--- src/rtl/axis_flit_player.sv ---
// Buffered AXI-Stream flit player: flits are loaded while idle, then replayed with backpressure and gaps.
// Define AXIS_FLIT_PLAYER_LOOP_EN to add the loop_en input for wrap-around replay.
module axis_flit_player #(
    parameter int DATA_W = 64,
    parameter int KEEP_W = DATA_W / 8,
    parameter int DEPTH  = 64,
    parameter int CNT_W  = 16
) (
    input  logic                   CLK,
    input  logic                   ARESETN,
    input  logic                   load_valid,
    input  logic [DATA_W-1:0]      load_data,
    input  logic [KEEP_W-1:0]      load_keep,
    input  logic                   load_last,
    output logic                   load_ready,
    input  logic                   clear,
    input  logic                   start,
    input  logic                   stop,
    input  logic [7:0]             gap_cycles,
`ifdef AXIS_FLIT_PLAYER_LOOP_EN
    input  logic                   loop_en,
`endif
    output logic [DATA_W-1:0]      M_AXIS_tdata,
    output logic [KEEP_W-1:0]      M_AXIS_tkeep,
    output logic                   M_AXIS_tlast,
    output logic                   M_AXIS_tvalid,
    input  logic                   M_AXIS_tready,
    output logic [$clog2(DEPTH):0] fill,
    output logic                   busy,
    output logic                   done,
    output logic [CNT_W-1:0]       flit_count,
    output logic [CNT_W-1:0]       pkt_count,
    output logic [1:0]             dbg_state_o
);
    localparam int AW = $clog2(DEPTH);
    localparam int FW = AW + 1;
    localparam int EW = DATA_W + KEEP_W + 1;

    typedef enum logic [1:0] {S_IDLE, S_PLAY, S_GAP, S_FIN} state_t;

    state_t           state_q, state_d;
    logic [AW-1:0]    wr_ptr_q, wr_ptr_d;
    logic [AW-1:0]    rd_ptr_q, rd_ptr_d;
    logic [FW-1:0]    fill_q, fill_d;
    logic [7:0]       gap_q, gap_d;
    logic             stop_q, stop_d;
    logic [CNT_W-1:0] flit_cnt_q, flit_cnt_d;
    logic [CNT_W-1:0] pkt_cnt_q, pkt_cnt_d;

    // Entry layout is {data, keep, last}; contents are deliberately not reset.
    logic [EW-1:0]    mem [DEPTH];
    logic [EW-1:0]    rd_entry;
    logic             rd_last;
    logic             at_end;
    logic             load_fire;
    logic             beat_fire;
    logic             stop_pend;
    logic             loop_on;
    logic             wrap_stop;

    assign rd_entry  = mem[rd_ptr_q];
    assign rd_last   = rd_entry[0];
    assign at_end    = ({1'b0, rd_ptr_q} == (fill_q - FW'(1)));
    assign stop_pend = stop_q | stop;

    // Handshakes: a load transfers when load_valid & load_ready at CLK; a beat transfers when
    // M_AXIS_tvalid & M_AXIS_tready at CLK. tvalid, once high, holds with stable payload until it transfers.
    assign load_ready = ARESETN & (state_q == S_IDLE) & (fill_q != FW'(DEPTH));
    assign load_fire  = load_valid & load_ready & ~clear;
    assign beat_fire  = M_AXIS_tvalid & M_AXIS_tready;

`ifdef AXIS_FLIT_PLAYER_LOOP_EN
    logic seen_last_q, seen_last_d;
    assign loop_on   = loop_en;
    // With no tlast anywhere in the buffer a pending stop takes effect at the wrap point.
    assign wrap_stop = at_end & ~seen_last_q;
`else
    assign loop_on   = 1'b0;
    assign wrap_stop = 1'b0;
`endif

    always_comb begin
        state_d    = state_q;
        wr_ptr_d   = wr_ptr_q;
        rd_ptr_d   = rd_ptr_q;
        fill_d     = fill_q;
        gap_d      = gap_q;
        stop_d     = stop_q;
        flit_cnt_d = flit_cnt_q;
        pkt_cnt_d  = pkt_cnt_q;
`ifdef AXIS_FLIT_PLAYER_LOOP_EN
        seen_last_d = seen_last_q;
`endif
        unique case (state_q)
            S_IDLE: begin
                stop_d = 1'b0;
                if (clear) begin
                    wr_ptr_d = '0;
                    rd_ptr_d = '0;
                    fill_d   = '0;
                end else begin
                    if (load_fire) begin
                        wr_ptr_d = wr_ptr_q + AW'(1);
                        fill_d   = fill_q + FW'(1);
                    end
                    if (start) begin
                        if (fill_q != '0) begin
                            state_d    = S_PLAY;
                            rd_ptr_d   = '0;
                            flit_cnt_d = '0;
                            pkt_cnt_d  = '0;
`ifdef AXIS_FLIT_PLAYER_LOOP_EN
                            seen_last_d = 1'b0;
`endif
                        end else begin
                            state_d = S_FIN;
                        end
                    end
                end
            end
            S_PLAY: begin
                stop_d = stop_pend;
                if (beat_fire) begin
                    flit_cnt_d = flit_cnt_q + CNT_W'(1);
                    rd_ptr_d   = at_end ? '0 : rd_ptr_q + AW'(1);
                    if (rd_last) begin
                        pkt_cnt_d = pkt_cnt_q + CNT_W'(1);
`ifdef AXIS_FLIT_PLAYER_LOOP_EN
                        seen_last_d = 1'b1;
`endif
                    end
                    if (at_end && !loop_on) begin
                        state_d = S_FIN;
                    end else if (rd_last && stop_pend) begin
                        state_d = S_FIN;
                    end else if (wrap_stop && stop_pend) begin
                        state_d = S_FIN;
                    end else if (rd_last && (gap_cycles != 8'd0)) begin
                        state_d = S_GAP;
                        gap_d   = gap_cycles;
                    end
                end
            end
            S_GAP: begin
                stop_d = stop_pend;
                if (stop_pend) begin
                    state_d = S_FIN;
                end else if (gap_q == 8'd1) begin
                    state_d = S_PLAY;
                end else begin
                    gap_d = gap_q - 8'd1;
                end
            end
            S_FIN: begin
                state_d = S_IDLE;
                stop_d  = 1'b0;
            end
            default: state_d = S_IDLE;
        endcase
    end

    always_ff @(posedge CLK or negedge ARESETN) begin
        if (!ARESETN) begin
            state_q    <= S_IDLE;
            wr_ptr_q   <= '0;
            rd_ptr_q   <= '0;
            fill_q     <= '0;
            gap_q      <= '0;
            stop_q     <= 1'b0;
            flit_cnt_q <= '0;
            pkt_cnt_q  <= '0;
        end else begin
            state_q    <= state_d;
            wr_ptr_q   <= wr_ptr_d;
            rd_ptr_q   <= rd_ptr_d;
            fill_q     <= fill_d;
            gap_q      <= gap_d;
            stop_q     <= stop_d;
            flit_cnt_q <= flit_cnt_d;
            pkt_cnt_q  <= pkt_cnt_d;
        end
    end

`ifdef AXIS_FLIT_PLAYER_LOOP_EN
    always_ff @(posedge CLK or negedge ARESETN) begin
        if (!ARESETN) begin
            seen_last_q <= 1'b0;
        end else begin
            seen_last_q <= seen_last_d;
        end
    end
`endif

    always_ff @(posedge CLK) begin
        if (load_fire) begin
            mem[wr_ptr_q] <= {load_data, load_keep, load_last};
        end
    end

    // Payload is forced to zero whenever no beat is offered, so reset also clears it.
    assign M_AXIS_tvalid = (state_q == S_PLAY);
    assign M_AXIS_tdata  = M_AXIS_tvalid ? rd_entry[EW-1 -: DATA_W] : '0;
    assign M_AXIS_tkeep  = M_AXIS_tvalid ? rd_entry[KEEP_W:1] : '0;
    assign M_AXIS_tlast  = M_AXIS_tvalid & rd_last;

    assign fill        = fill_q;
    assign busy        = (state_q != S_IDLE);
    assign done        = (state_q == S_FIN);
    assign flit_count  = flit_cnt_q;
    assign pkt_count   = pkt_cnt_q;
    assign dbg_state_o = state_q;
endmodule

--- config.mk ---
export PLATFORM = ihp-sg13g2
export DESIGN_NAME = axis_flit_player
export DESIGN_NICKNAME = d
export VERILOG_FILES = /design/src/rtl/axis_flit_player.sv
export SDC_FILE = /design/constraint.sdc
export NUM_CORES = 2
export LEC_CHECK = 0
export BUFFER_PORTS_ARGS = -buffer_cell sg13g2_buf_2
export CAP_MARGIN = 15
export CORE_ASPECT_RATIO = 1.75
export CORE_MARGIN = 20
export CORE_UTILIZATION = 62
export CTS_CLUSTER_DIAMETER = 100
export DETAILED_ROUTE_END_ITERATION = 7
export MAX_ROUTING_LAYER = Metal4
export PLACE_DENSITY = 0.93
export SLEW_MARGIN = 30
export SYNTH_ARGS = -nofsm -noshare
export SYNTH_HDL_FRONTEND = slang
export SYNTH_MEMORY_MAX_BITS = 65536
export SYNTH_SLANG_ARGS = --single-unit
--- constraint.sdc ---
create_clock -name CLK -period 2.5 [get_ports CLK]
set_input_delay 0.125 -clock CLK [delete_from_list [all_inputs] [get_ports CLK]]
set_output_delay 0.125 -clock CLK [all_outputs]
set_load 0.02 [all_outputs]
After elaboration in Yosys (flattened, before gate mapping):

Memory sizes are Yosys's and may differ from the RTL's.
Cells that the tools add are included.

* add/sub/neg operators: 7
* eq/ne operators: 20
* mux-type cells: 40
* bitwise operators: 8
* reduce and logical (&&, ||, !) cells: 17

Operators by type and width (count)
* 2-to-1 mux 16 bit: 6
* 2-to-1 mux 64 bit: 1
* case mux 16 bit (2 select lines): 2
* 2-to-1 mux 8 bit: 7
* 2-to-1 mux 6 bit: 7
* adder 16 x 1 -> 16 bit, second input constant: 2
* 2-to-1 mux 2 bit: 9
* case mux 8 bit (2 select lines): 1
* 2-to-1 mux 7 bit: 2
* adder 6 x 1 -> 6 bit, second input constant: 2
* != test 2 bit, second input constant: 6
* case mux 6 bit (2 select lines): 1
* AND reduction 5 bit: 2
* equality test 8 x 1 -> 1 bit, second input constant: 1
* != test 2 x 1 -> 1 bit, second input constant: 4
* case mux 2 bit (4 select lines): 1
* nonzero test 2 bit: 4
* nonzero test 8 bit: 1
* subtractor 8 x 1 -> 8 bit, second input constant: 1
* adder 7 x 1 -> 7 bit, second input constant: 1
* equality test 6 x 7 -> 1 bit: 1
* != test 7 bit, second input constant: 1
* AND reduction 7 bit: 1
* nonzero test 7 bit: 1
* 17 further kinds: 27

* flip-flop bits (word level): 62
* RAM bits: 4672
* bits of input ports: 88
* output and inout bits: 118
* word-level logic and storage cells: 101
* memories: 1

Memory list
* mem: words 64, bits a word 73, read ports 1, clocked after Yosys merged registers in 0, write ports 1, line 51 `logic [EW-1:0] mem [DEPTH];`

Longest topological paths before layout:

* depth after elaboration: 7
* gate-level depth with buffers: 15
* depth with buffers taken out: 8

Worst setup path before layout:

Ideal clock, no wire load.

* path type: register -> register
* start: register flit_cnt_q[3] (netlist: flit_count[3])
* end: register flit_cnt_q[15] (netlist: flit_count[15])
* setup time: 120 ps
* data arrival time: 1766 ps
* data required time: 2380 ps
* slack: 614 ps
* stages on the path, launching flop included: 15
* buffers on the path: 6
* period minus slack after synthesis: 1886 ps
* path through: dfrbpq_1 > buf_4 > and4_1 > buf_8 > and3_2 > buf_8 > and4_1 > buf_4 > and2_1 > buf_4 > and3_1 > buf_8 > nand4_1 > or4_1 > nand3_1

* cells in the longest elaborated chain, start to end: 3

Ends and longest elaborated chain
* start: declaration: line 47 `logic [CNT_W-1:0] flit_cnt_q, flit_cnt_d;`
* start signal: assignment: line 179 `flit_cnt_q <= flit_cnt_d;`
* adder 16 x 1 -> 16 bit: line 124 `flit_cnt_d = flit_cnt_q + CNT_W'(1);`
* 2-to-1 mux 16 bit: line 123 `if (beat_fire) begin`
* case mux 16 bit (2 select lines): line 94 `unique case (state_q)`

No other way between the ends. The select of a mux whose other input is x is not followed.
A chain may end at the register's enable or synchronous reset.

Worst setup path in the final report:

* start: register rd_ptr_q[0]
* end: output port M_AXIS_tdata[3]

* cells in the longest elaborated chain, start to end: 2

Ends and longest elaborated chain
* start: declaration: line 43 `logic [AW-1:0] rd_ptr_q, rd_ptr_d;`
* start signal: assignment: line 175 `rd_ptr_q <= rd_ptr_d;`
* memory read (64 x 73 bit)
* 2-to-1 mux 64 bit: line 202 `assign M_AXIS_tdata = M_AXIS_tvalid ? rd_entry[EW-1 -: DATA_W] : '0;`
* end: declaration: line 23 `output logic [DATA_W-1:0] M_AXIS_tdata,`

No other way between the ends.

==> qor.yml <==
global_routing:
  global_route.overflow_total: 0
  grt_max_degree: 17
  grt_first_pass_wirelength_um: 1690000
  grt_antenna_before_repair: 20
  grt_pass1_vias: 158000
  globalRouteTotalUtil: 0.294
power:
  peakVddDrop_mv: 28.9
  power-per-cell-area_nw_per_um2: 456
  p_leak_nw: 14700
  report.power.total_mw: 224
finish:
  area.sequential_um2: 232000
  layout.filler_cells: 17400
  layout.cells.non_filler: 20000
  layout-area-overhead-vs-synth_pct: 22.6
  nets: 20000
  multi_input_logic_area_um2: 149000
  layout-drive-gt1-share: 0.124
floorplanning:
  dieArea_um2: 716000
  num_rows: 280
  die_h_um: 1100
  initial_core_util: 0.624
  core_um2: 643000
  die_width_um: 648
  pin_count: 206
  well_tap_count: 0
logic_synthesis:
  synth.yosys.warnings: 1
  synth.yosys.seq_area_share: 0.578
  synthTopCellsByArea: "sg13g2_dfrbpq_1, sg13g2_mux2_1, sg13g2_mux4_1, sg13g2_buf_8, sg13g2_buf_1"
  ys_ff_latch: 4734
  most_instantiated_cells_after_synthesis: "sg13g2_dfrbpq_1, sg13g2_mux2_1, sg13g2_mux4_1"
  synth_most_common_cell: "sg13g2_dfrbpq_1"
  yosysTopAreaCellShare: 0.578
  ys_dominant_reg_cell: "sg13g2_dfrbpq_1"
  post-synth-top-area-cell: "sg13g2_dfrbpq_1"
  post_synth_num_cell_types: 38
  synth_cells: 13200
  synth_area_um2: 401000
  synthesis.area_per_instance_um2: 30.4
routing:
  routedLengthmetal2_um: 610000
  drt-vias-per-instance: 9.23
  post_drt_wl_per_cell_um: 74.7
  remaining_routing_drc_violations: 0
  drt-initial-drc-count: 31100
  drt_first_pass_iters: 8
  wl_metal3_um: 528000
  metal4_wirelength_um: 357000
  drtAntennaViolNets: 0
  routed-via-count: 185000
  total_wirelength_um: 1490000
timing:
  fin_worst_hold_slack_ns: 0.209
  relSlewSlack: 0.692
  grt_setup_unrepaired: "yes"
  clock-skew-final_ns: 0.0317
  final_max_slew_viol_count: 0
  hold_viol_final: 0
  fin_crit_ns: 2.87
  setup_viol_count_final: 1264
  number_of_max_fanout_violations_in_the_final_report: 11
  timing.final.ws_setup_ns: -0.365
  max_freq_mhz: 349
  min_period_over_period: 1.15
  worst_slew_pin_slew_ns: 0.773
setup_path:
  timing.setup.critical_path_class: "flop to output pin"
  critPathCaptureType: "output pin"
  critical_path.startpoint_type: "flop"
  cp_data_required_time_ns: 2.38
  crit_fanout: 5
  arrival_worst_endpoint_ns: 2.74
clocking:
  tritoncts_clock_tree: "built"
  cts_inserted_buffers: 730
  htreeDepth: 7
  numClockSinks: 4734
  cts-root-buf: "sg13g2_buf_16"
  max-clock-path-buffers: 4
  clkSlewWorstSetupHoldPaths_ns: 0.03
  clk_latency_ns: 0.56
place:
  detailedPlacementHpwl_um: 684000
  port_buffers: 205
  placed_cells: 18800
  place.gp.congestion: 0.618
status:
  status: "finished, violations left"
  failed_checks: "max-fanout violations, negative setup slack"
hold_path:
  kind_of_path_behind_the_tightest_hold_check: "input pin to flop"
flow_run:
  maximum_capacitance_violations: 0
## power breakdown
| part | internal, mW | switching [mW] |
|---|---|---|
| Sequential | 105 | 1.35 |
| Clock | 45.2 | 27.8 |
| Combinational | 27.6 | 17.2 |
| Total | 178 | 46.3 |
## critical path, cell delays in order (launching register included)
cell and delay (ns):
sg13g2_dfrbpq_2 0.26, sg13g2_buf_16 0.13, sg13g2_buf_16 0.09, sg13g2_buf_16 0.08
sg13g2_buf_16 0.08, sg13g2_buf_8 0.09, sg13g2_buf_8 0.10, sg13g2_mux4_1 0.44
sg13g2_mux4_1 0.32, sg13g2_mux4_1 0.34, sg13g2_and2_2 0.16, sg13g2_buf_8 0.08
## final timing paths
kind,endpoint,startpoint,slack (ns),depth (start not counted)
setup reg to reg,mem[53][8]$_DFFE_PP_,fill[4]$_DFFE_PN0P_,-0.29,12
min in group asynchronous,pkt_count[2]$_DFFE_PN0P_,ARESETN,0.47,3
setup / recovery,M_AXIS_tdata[3],rd_ptr_q[0]$_DFFE_PN0P_,-0.37,11
hold / removal,mem[38][25]$_DFFE_PP_,load_data[16],0.21,3
max in group asynchronous,rd_ptr_q[2]$_DFFE_PN0P_,ARESETN,1.25,5
hold reg to reg,mem[53][48]$_DFFE_PP_,mem[53][48]$_DFFE_PP_,0.31,1
## flip-flops by register name, indices dropped and copies added (netlist names)
name,cells
gap_q,8
stop_q,1
rd_ptr_q,6
mem,4672
fill,7
wr_ptr_q,6
pkt_count,16
dbg_state_o,2
flit_count,16
## area by class of cell
| type | count | area share |
|---|---|---|
| diodes | 24 | 0.000266 |
| clock buffers | 777 | 0.0716 |
| clock inverters | 4 | 0.0000664 |
| inverters | 36 | 0.000402 |
| multi-input cells | 6789 | 0.302 |
| flip-flops and latches | 4734 | 0.471 |
| tie cells | 4672 | 0.0689 |
| repair buffers | 2967 | 0.0850 |
## layout by cell type (no fill, tap or decap), types with 34 or more instances in the layout
cell / count
sg13g2_buf_2: 616
sg13g2_buf_16: 995
sg13g2_buf_1: 1244
sg13g2_dfrbpq_1: 4726
sg13g2_buf_8: 457
sg13g2_and2_1: 48
sg13g2_o21ai_1: 52
sg13g2_nand2_1: 67
sg13g2_a21oi_1: 34
sg13g2_inv_1: 37
sg13g2_mux2_1: 4686
sg13g2_nor2_1: 58
sg13g2_mux4_1: 1520
sg13g2_tiehi: 4672
sg13g2_buf_4: 301
sg13g2_dlygate4sd3_1: 131
## metrics by stage
stage | setup WS [ns] | instance area [um2] | TNS, ns | util
floorplan | 0.614 | 435000 | 0 | -
global placement | -0.0224 | 439000 | -0.173 | 0.683
detailed placement | -0.0661 | 439000 | -1.51 | 0.683
CTS | -0.280 | 486000 | -14.53 | 0.756
global route | -0.628 | 492000 | -61.75 | 0.765
finish | -0.365 | 492000 | -78.01 | 0.765
## repair_timing
action | in CTS | in global routing
pin swaps | 32 | 35
setup buffers | 104 | 202
resized for setup | 1028 | 515
endpoints found under the hold margin | 2275 | 42
endpoints found under the setup margin | 727 | 3172
hold buffers | 114 | 17
## cells by family after synthesis
| kind of cell | after synthesis | share of synthesized area |
|---|---|---|
| multiplexers | 6209 | 0.356 |
| AND/OR/NAND/NOR | 432 | 0.00966 |
| XOR/XNOR | 6 | 0.000217 |
| other | 1 | 0.0000181 |
| buffers and inverters | 1685 | 0.0523 |
| AO/OA/AOI/OAI | 142 | 0.00353 |
| flip-flops | 4734 | 0.578 |
## routing by layer
layer	vias to the layer above	global-route usage	share of wire
Metal3	28500	0.274	0.35
Metal5	-	-	0
Metal4	0	0.0753	0.24
Metal1	63500	-	-
Metal2	92600	0.536	0.41
Power figures use the tool's default switching activity.
